**src/rtl/frame_scheduler.sv**
```systemverilog
// Animation timeline sequencer for the SPI frame reader: steps the frame index,
// issues periodic load triggers, waits for each load and counts late loads.
module frame_scheduler #(
  parameter int unsigned PERIOD_W = 25
) (
  input  logic                clk,
  input  logic                rst_n,
  input  logic                enable,
  input  logic                loop,
  input  logic [PERIOD_W-1:0] period,
  input  logic [7:0]          first_frame,
  input  logic [7:0]          last_frame,
  input  logic [23:0]         overlay,
  input  logic                load_done,
  input  logic                clr_overrun,
  output logic                trig,
  output logic [31:0]         frames,
  output logic [7:0]          frame_idx,
  output logic                busy,
  output logic                finished,
  output logic [7:0]          overrun_cnt
);

  typedef enum logic [1:0] {IDLE, REQ, LOAD, COUNT} state_t;

  state_t              state, state_next;
  logic [PERIOD_W-1:0] cnt, cnt_last;
  logic [7:0]          idx_next;
  logic                enable_q, start, at_end, stop, late, done_ok;

  always_comb begin
    cnt_last = (period == '0) ? '0 : period - PERIOD_W'(1);
    at_end   = frame_idx >= last_frame;
    idx_next = at_end ? first_frame : frame_idx + 8'd1;
    stop     = at_end && !loop;
    late     = cnt >= cnt_last;
    // A finished one-shot run only restarts after enable has been seen low.
    start    = enable && (!finished || !enable_q);
    done_ok  = (state == LOAD) && load_done && enable;
  end

  always_ff @(posedge clk or negedge rst_n) begin
    if (!rst_n) state <= IDLE;
    else        state <= state_next;
  end

  always_comb begin
    state_next = state;
    unique case (state)
      IDLE:  if (start) state_next = REQ;
      REQ:   state_next = LOAD;
      LOAD:
        if (load_done) begin
          if (!enable || stop) state_next = IDLE;
          else if (late)       state_next = REQ;
          else                 state_next = COUNT;
        end
      COUNT:
        if (!enable)                state_next = IDLE;
        else if (cnt >= cnt_last)   state_next = REQ;
      default: state_next = IDLE;
    endcase
  end

  always_comb begin
    trig = (state == REQ);
    busy = (state == LOAD);
  end

  // The counter is cleared on entry to REQ so it reads 0 during the trig cycle;
  // this makes trig-to-trig spacing equal to the effective period.
  always_ff @(posedge clk or negedge rst_n) begin
    if (!rst_n) begin
      cnt         <= '0;
      frame_idx   <= '0;
      frames      <= '0;
      finished    <= 1'b0;
      overrun_cnt <= '0;
      enable_q    <= 1'b0;
    end else begin
      enable_q <= enable;

      if (state_next == REQ)
        cnt <= '0;
      else if (state != IDLE && cnt != '1)
        cnt <= cnt + PERIOD_W'(1);

      if (state == IDLE && start) begin
        frame_idx <= first_frame;
        finished  <= 1'b0;
      end else if (done_ok) begin
        if (stop) finished  <= 1'b1;
        else      frame_idx <= idx_next;
      end

      if (state == REQ)
        frames <= {overlay, frame_idx};

      if (clr_overrun)
        overrun_cnt <= '0;
      else if (done_ok && late && overrun_cnt != 8'hFF)
        overrun_cnt <= overrun_cnt + 8'd1;
    end
  end

endmodule

```
**config.mk**
```make
export PLATFORM = asap7
export DESIGN_NAME = frame_scheduler
export DESIGN_NICKNAME = d
export VERILOG_FILES = /design/src/rtl/frame_scheduler.sv
export SDC_FILE = /design/constraint.sdc
export NUM_CORES = 1
export LEC_CHECK = 0
export BUFFER_PORTS_ARGS = -buffer_cell BUFx2_ASAP7_75t_R
export CORE_MARGIN = 1
export CORE_UTILIZATION = 36
export CORNER = BC
export DETAILED_ROUTE_END_ITERATION = 6
export GPL_TIMING_DRIVEN = 0
export PLACE_DENSITY = 0.67
export SLEW_MARGIN = 15
export SYNTH_ARGS = -nofsm -noshare
export SYNTH_HDL_FRONTEND = slang
export SYNTH_SLANG_ARGS = --single-unit
export TNS_END_PERCENT = 30
```
**constraint.sdc**
```tcl
# times in ps, capacitances in fF
create_clock -name clk -period 990 [get_ports clk]
set_input_delay 99 -clock clk [delete_from_list [all_inputs] [get_ports clk]]
set_output_delay 99 -clock clk [all_outputs]
set_load 1 [all_outputs]
```
==> results of run 1 <==
==> flip-flops by register name, summed over array words and instances, names as in the netlist <==
| register | flops |
|---|---|
| cnt | 25 |
| enable_q | 1 |
| finished | 1 |
| frame_idx | 8 |
| frames | 32 |
| overrun_cnt | 8 |
| state | 2 |
==> logic make-up after synthesis <==
logic type / count (synthesis) / synth area share
AND/OR/NAND/NOR: 243 / 0.283
AO/OA/AOI/OAI: 164 / 0.228
buffers and inverters: 104 / 0.0705
flip-flops: 77 / 0.364
XOR/XNOR: 21 / 0.0420
adder cells (fa/ha/maj): 7 / 0.0115
other: 1 / 0.000545
==> metrics by stage <==
step	utilization	area, um2	setup slack [ps]	instances
5_1_grt	0.451	97.6	561	937
2_1_floorplan	-	83.5	557	693
4_1_cts	0.448	97.0	569	935
3_3_place_gp	0.440	95.3	521	919
3_5_place_dp	0.440	95.3	520	919
6_report	0.451	97.6	567	937
==> worst paths after layout <==
check,to,cells past startpoint
worst max-delay path,cnt[22],13
worst min-delay path,overrun_cnt[7],1
worst max register to register,cnt[22],10
worst min register to register,overrun_cnt[7],1
max in group asynchronous,state[0],2
min in group asynchronous,frames[24],1
==> area by class of cell <==
| class | count | area [um2] |
|---|---|---|
| Buffer | 31 | 2.46 |
| Fill cell | 1181 | 119 |
| Sequential cell | 77 | 29.2 |
| Multi-Input combinational cell | 435 | 45.3 |
| Tie cell | 77 | 3.37 |
| Inverter | 73 | 3.19 |
| Tap cell | 108 | 3.15 |
| Clock buffer | 11 | 1.27 |
| Timing Repair Buffer | 120 | 9.24 |
| Clock inverter | 5 | 0.408 |
==> critical path, stage by stage <==
cell and delay, ps:
BUFx2 14, OR4x1 42, OR3x1 24, BUFx2 22, OR3x2 32, OA211x2 30, OR5x1 32, OA211x2 22
OR5x2 49, AO21x2 29, AO31x2 25, BUFx6f 21, AND2x2 16
==> routing by layer <==
metal,global-route usage,part of all wire
M7,0,0
M6,0,0
M5,0.0226,0.034
M4,0.0184,0.094
M3,0.135,0.45
M2,0.183,0.42
==> cell usage in the layout, fill, tap and decap left out, types with 9 or more instances in the layout <==
cell and n:
AND2x2 29, AND3x1 50, AND4x1 11, AO21x1 61
BUFx2 143, BUFx4 9, DFFASRHQNx1 77, INVx1 73
NAND2x1 24, NOR2x1 13, NOR3x1 9, OA21x2 46
OAI21x1 13, OR2x2 21, OR3x1 51, OR4x1 24
TIEHIx1 77, XNOR2x2 14
==> synthesized netlist by cell type, types with 5 or more instances <==
master and count:
DFFASRHQNx1 77, INVx1 73, AO21x1 61, OR3x1 51, AND3x1 50, OA21x2 46
AND2x2 29, BUFx2 25, NAND2x1 24, OR4x1 24, OR2x2 21, XNOR2x2 14
NOR2x1 13, OAI21x1 13, AND4x1 11, NOR3x1 9, AOI21x1 7, MAJx2 7
OA211x2 7, OA31x2 7, OR5x1 7, XOR2x2 7, AO221x1 5, AO22x1 5
==> power by group <==
group / switching (W) / leakage (nW) / internal (W) / total [W]
Sequential: 0.0000195 / 8.47 / 0.000146 / 0.000165
Clock: 0.0000440 / 1.28 / 0.0000338 / 0.0000778
Combinational: 0.000132 / 41.1 / 0.000128 / 0.000260
Total: 0.000195 / 50.8 / 0.000307 / 0.000503
==> results.txt, run 1 <==
outcome: finished, final reports clean
drt via density: 6.86
Netlist Area Pre-Place: 80.2 um2
Worst Min Path Start: overrun_cnt[7]
Num CTS Buffers: 9
Total GRT Usage: 0.0731
Post-Route Skew: 3.48 ps
total gr overflow: 0
Rows: 54
Max FO, Critical Path: 10
#FFs+latches synth: 77
endpoints failing setup: 0
cts repair resizes: 0
WP data required: 1033 ps
first-pass detailed-route iteration total: 4
CP startpoint: period[10]
RSZ-0062 raised after global routing: false
die area: 286 um2
DRC: 0
M3 WL: 784 um
max-slew violation count: 0
YS warnings: 1
async set-reset flop share out of synthesis: 1.00
worst rel slew slack: 0.773
final WL: 1730 um
Die X-Extent: 16.9 um
starting density of the core: 0.370
M4 wire length: 163 um
startpoint types: input pin
Crit Path Class: input pin to flip-flop
minimum clock period: 423 ps
Via Count: 6428
Core Box Area: 217 um2
I/O pins: 122
setup_tns: 0 ps
Area growth, synth to finish: 21.7%
clock root buffer: BUFx4
CTS Buffer Depth: 2
Synth area leaders: DFFASRHQNx1 36%, AO21x1 6.7%, OA21x2 5.9%, OR3x1 5.6%, AND3x1 5.5%
post-synth top area share: 0.364
total power: 0.000503 W
later-pin clock latency in the skew report: 48 ps
H-tree Lvls: 3
pwr/cell area: 5150 mW/mm2
Min Hold Slack: 43.1 ps
Worst Hold Class: flip-flop to flip-flop
CTS tree: done
MaxCap Viol Count: 0
Mapped Avg Cell Area: 0.130 um2
largest area contributor in the netlist: DFFASRHQNx1
largest net degree at the start of global routing: 78
Total Nets Final: 895
arrival time worst endpoint: 466 ps
WL per Instance: 1.84 um
Worst IR Drop VDD: 0.00141 V
Max Freq: 2.36 GHz
worst r2r src: cnt[6]
Post-Syn Instances: 617
die height: 16.9 um
GP Congestion: 0.532
Slew @ Worst Pin: 72.5 ps
Worst R2R Setup Slack: 651 ps
Final Hold Fails: 0
Final Cycle Share: 0.427
post-DP HPWL: 1330 um
post-synthesis sequential area ratio: 0.364
Setup Fix Bufs, Post-CTS: 0
M2 wire length: 721 um
# diodes: 0
CTS Hold Buffers Added: 0
Unique masters post-synth: 37
ys flop type: DFFASRHQNx1
Sink Count: 77
clock slew at reported path FFs: 21 ps
layout cell share with drive strength beyond 1: 0.382
PortBufs: 118
Iter 0 DRT Violations: 133
number of global-route vias before repair: 5812
Pleak: 50.8 nW
critical path capture point type: flip-flop
first-pass GRT wire length: 2770 um
Post-DRT Antenna Nets: 0
Note: power is estimated with default switching activity, not from simulation.
==> inputs of run 2 (changes only) <==
ABC_AREA = 1   (was default)
PLACE_DENSITY = 0.68   (was 0.67)
clock period = 370 ps   (was 990 ps; I/O delays follow)
==> run 2 against run 1 <==
Compared with the run above: sequential power grew to 2.8 times the previous value; cell count up 12%; global-route usage down 0.11 points; hold slack worse by 37 ps; largest power group unchanged; die area rose by 7.8%; combinational power rose to 3.0 times the previous value; first-iteration DRC count fell by 57%.
==> results.txt, run 2 <==
Sink Count: 77 (unchanged)
Unique masters post-synth: 32 (was 37)
Top Metal Used: M5 (unchanged)
DRC: 0 (unchanged)
Via Count: 6422 (was 6428)
commonest non-fill, non-tap cell in the layout: BUFx2 (unchanged)
WL per Instance: 1.69 um (was 1.84 um)
starting density of the core: 0.366 (was 0.370)
Iter 0 DRT Violations: 57 (was 133)
largest area contributor in the netlist: DFFASRHQNx1 (unchanged)
pwr/cell area: 13700 mW/mm2 (was 5150 mW/mm2)
Die X-Extent: 17.6 um (was 16.9 um)
Largest regs: frames x32, cnt x25 (unchanged)
PortBufs: 121 (was 118)
Num CTS Buffers: 9 (unchanged)
post-synth top area share: 0.334 (was 0.364)
worst setup margin: 18.1 ps (was 567 ps)
max-slew violation count: 0 (unchanged)
post-DP HPWL: 1420 um (was 1330 um)
die area: 309 um2 (was 286 um2)
clock root buffer: BUFx4 (unchanged)
Crit Reg-Reg Endpoint: cnt[0] (was cnt[22])
# diodes: 0 (unchanged)
Min Hold Slack: 5.90 ps (was 43.1 ps)
register area: 29.2 um2 (unchanged)
Max FO, Critical Path: 10 (unchanged)
Final Cycle Share: 0.951
first-pass detailed-route iteration total: 4 (unchanged)
number of global-route vias before repair: 6209 (was 5812)
minimum clock period: 352 ps
worst r2r src: frame_idx[1] (was cnt[6])
Post-DRT Antenna Nets: 0 (unchanged)
Worst IR Drop VDD: 0.00428 V (was 0.00141 V)
max reg flops: 32 (unchanged)
CTS tree: done (unchanged)
GP Congestion: 0.571 (was 0.532)
H-tree Lvls: 3 (unchanged)
post-synthesis sequential area ratio: 0.334 (was 0.364)
WHS Endpoint: overrun_cnt[7] (unchanged)
Crit Path Class: flip-flop to flip-flop (was input pin to flip-flop)
endpoints failing setup: 0 (unchanged)
startpoint types: flip-flop (was input pin)
RSZ-0062 raised after global routing: false (unchanged)
outcome: finished, final reports clean (unchanged)
ys flop type: DFFASRHQNx1 (unchanged)
placement-stage worst setup slack: -21.1 ps (was 520 ps)
Total Nets Final: 1006 (was 895)
drt via density: 6.09 (was 6.86)
Synth area leaders: DFFASRHQNx1 33%, NOR2x1 9.2%, XOR2x2 7.3%, AOI21x1 7.1%, NAND2x1 6.6% (was DFFASRHQNx1 36%, AO21x1 6.7%, OA21x2 5.9%, OR3x1 5.6%, AND3x1 5.5%)
footprint of the multi-input gates: 50.8 um2 (was 45.3 um2)
Total GRT Usage: 0.0720 (was 0.0731)
M4 wire length: 105 um (was 163 um)
Post-Route Skew: 4.75 ps (was 3.48 ps)
Post-Syn Instances: 697 (was 617)
WP data required: 404 ps (was 1033 ps)
Worst Hold Class: input pin to flip-flop (was flip-flop to flip-flop)
Pleak: 55.3 nW (was 50.8 nW)
Top reg by flops: frames (unchanged)
Core Box Area: 239 um2 (was 217 um2)
fillers: 1271 (was 1181)
Worst R2R Setup Slack: 18 ps (was 651 ps)
commonest cells after routing, fill and taps aside: 161 x BUFx2, 126 x INVx1, 92 x NOR2x1, 77 x DFFASRHQNx1, 77 x TIEHIx1 (was 143 x BUFx2, 77 x DFFASRHQNx1, 77 x TIEHIx1, 73 x INVx1, 61 x AO21x1)
Slew @ Worst Pin: 92.6 ps (was 72.5 ps)
CTS Buffer Depth: 2 (unchanged)
Netlist Area Pre-Place: 87.3 um2 (was 80.2 um2)
Mapped Avg Cell Area: 0.125 um2 (was 0.130 um2)
count leader, synth: INVx1 (was DFFASRHQNx1)
Rows: 57 (was 54)
first-pass GRT wire length: 2860 um (was 2770 um)
Max Freq: 2.84 GHz
M2 wire length: 710 um (was 721 um)
#FFs+latches synth: 77 (unchanged)
Final Hold Fails: 0 (unchanged)
I/O pins: 122 (unchanged)
Reg2Reg Depth: 13 (was 10)
setup_tns: 0 ps (unchanged)
worst rel slew slack: 0.711 (was 0.773)
Commonest cells post-synth: 126 x INVx1, 92 x NOR2x1, 77 x DFFASRHQNx1, 66 x NAND2x1, 61 x AO21x1 (was 77 x DFFASRHQNx1, 73 x INVx1, 61 x AO21x1, 51 x OR3x1, 50 x AND3x1)
MaxCap Viol Count: 0 (unchanged)
clock slew at reported path FFs: 20 ps (was 21 ps)
hold depth: 3 (was 1)
die height: 17.6 um (was 16.9 um)
cts repair resizes: 0 (unchanged)
Worst Min Path Start: clr_overrun (was overrun_cnt[7])
Area growth, synth to finish: 23.6% (was 21.7%)
total gr overflow: 0 (unchanged)
final WL: 1780 um (was 1730 um)
M3 WL: 867 um (was 784 um)
async set-reset flop share out of synthesis: 1.00 (unchanged)
layout cell share with drive strength beyond 1: 0.306 (was 0.382)
later-pin clock latency in the skew report: 50 ps (was 48 ps)
largest net degree at the start of global routing: 78 (unchanged)
arrival time worst endpoint: 386 ps (was 466 ps)
critical path capture point type: flip-flop (unchanged)
YS warnings: 1 (unchanged)
## run 2: cell types whose count changed after synthesis, moves of 12 or more
cell and change:
OR2x2 -15, XNOR2x2 -12, XOR2x2 +33, OR4x1 -24
NOR2x1 +79, BUFx2 -13, OAI21x1 +32, NAND2x1 +42
OA21x2 -30, OR3x1 -51, INVx1 +53, AND3x1 -29
AOI21x1 +46
## run 2: cells by family (layout without fill, tap and decap cells)
family                     count (synthesis)  after routing  share of synthesized area
and+or+nand+nor                          244            244                      0.270
AOI/OAI and AO/OA                        186            186                      0.229
buffers and inverters                    144            311                     0.0828
DFF                                       77             77                      0.334
xor gates and xnor gates                  44             44                     0.0812
adders and majority gates                  1              1                    0.00150
other                                      1             77                   0.000501
## run 2: layer usage
layer,up-vias,track usage
M1,2592,-
M2,3459,0.165
M3,274,0.143
M4,97,0.0137
M5,0,0.0317
M6,0,0
M7,-,0
## run 2: where the power goes
group          leakage (nW)  switching [W]  internal (W)
sequential             8.30      0.0000791      0.000383
combinational          45.5       0.000415      0.000366
clock                  1.48       0.000138     0.0000926
total                  55.3       0.000632      0.000842
## run 2: worst max-delay path by stage
stage                             from  endpoint  slack [ps]  depth (start not counted)
after floorplan              period[1]    cnt[0]          41                         16
after global placement       period[1]    cnt[0]         -19                         17
after detailed placement     period[1]    cnt[0]         -21                         17
after CTS                 frame_idx[1]    cnt[0]          22                         13
after global routing      frame_idx[1]    cnt[0]           8                         13
final                     frame_idx[1]    cnt[0]          18                         13
## run 2: final cells by class
class                           instances  area share
Buffer                                 16      0.0146
Clock buffer                           10      0.0107
Clock inverter                          6      0.0123
Inverter                              128      0.0524
Multi-Input combinational cell        475       0.471
Sequential cell                        77       0.270
Tap cell                              114      0.0308
Tie cell                               77      0.0312
Timing Repair Buffer                  151       0.107
## run 2: repair_timing
action / 4_1_cts / 5_1_grt
hold endpoints to repair: 26 / 15
hold buffers: 27 / 1
setup buffers: 0 / 0
## run 2: through the flow
step / power [W] / cell area, um2 / cells / util
2_1_floorplan: 0.00106 / 90.6 / 773 / -
3_3_place_gp: 0.00124 / 103 / 1008 / 0.431
3_5_place_dp: 0.00125 / 103 / 1008 / 0.431
4_1_cts: 0.00148 / 107 / 1051 / 0.449
5_1_grt: 0.00153 / 108 / 1054 / 0.452
6_report: 0.00147 / 108 / 1054 / 0.452
## run 2: critical path, cell delays in order, from the launching register on
cell	delay (ps)
DFFASRHQNx1	53
AO22x1	23
AO22x1	20
AO21x1	17
AO21x1	17
NAND2x1	13
NAND3x1	16
NAND2x1	27
AND2x2	26
INVx1	21
AO21x1	21
BUFx2	24
BUFx2	35
AOI21x1	13
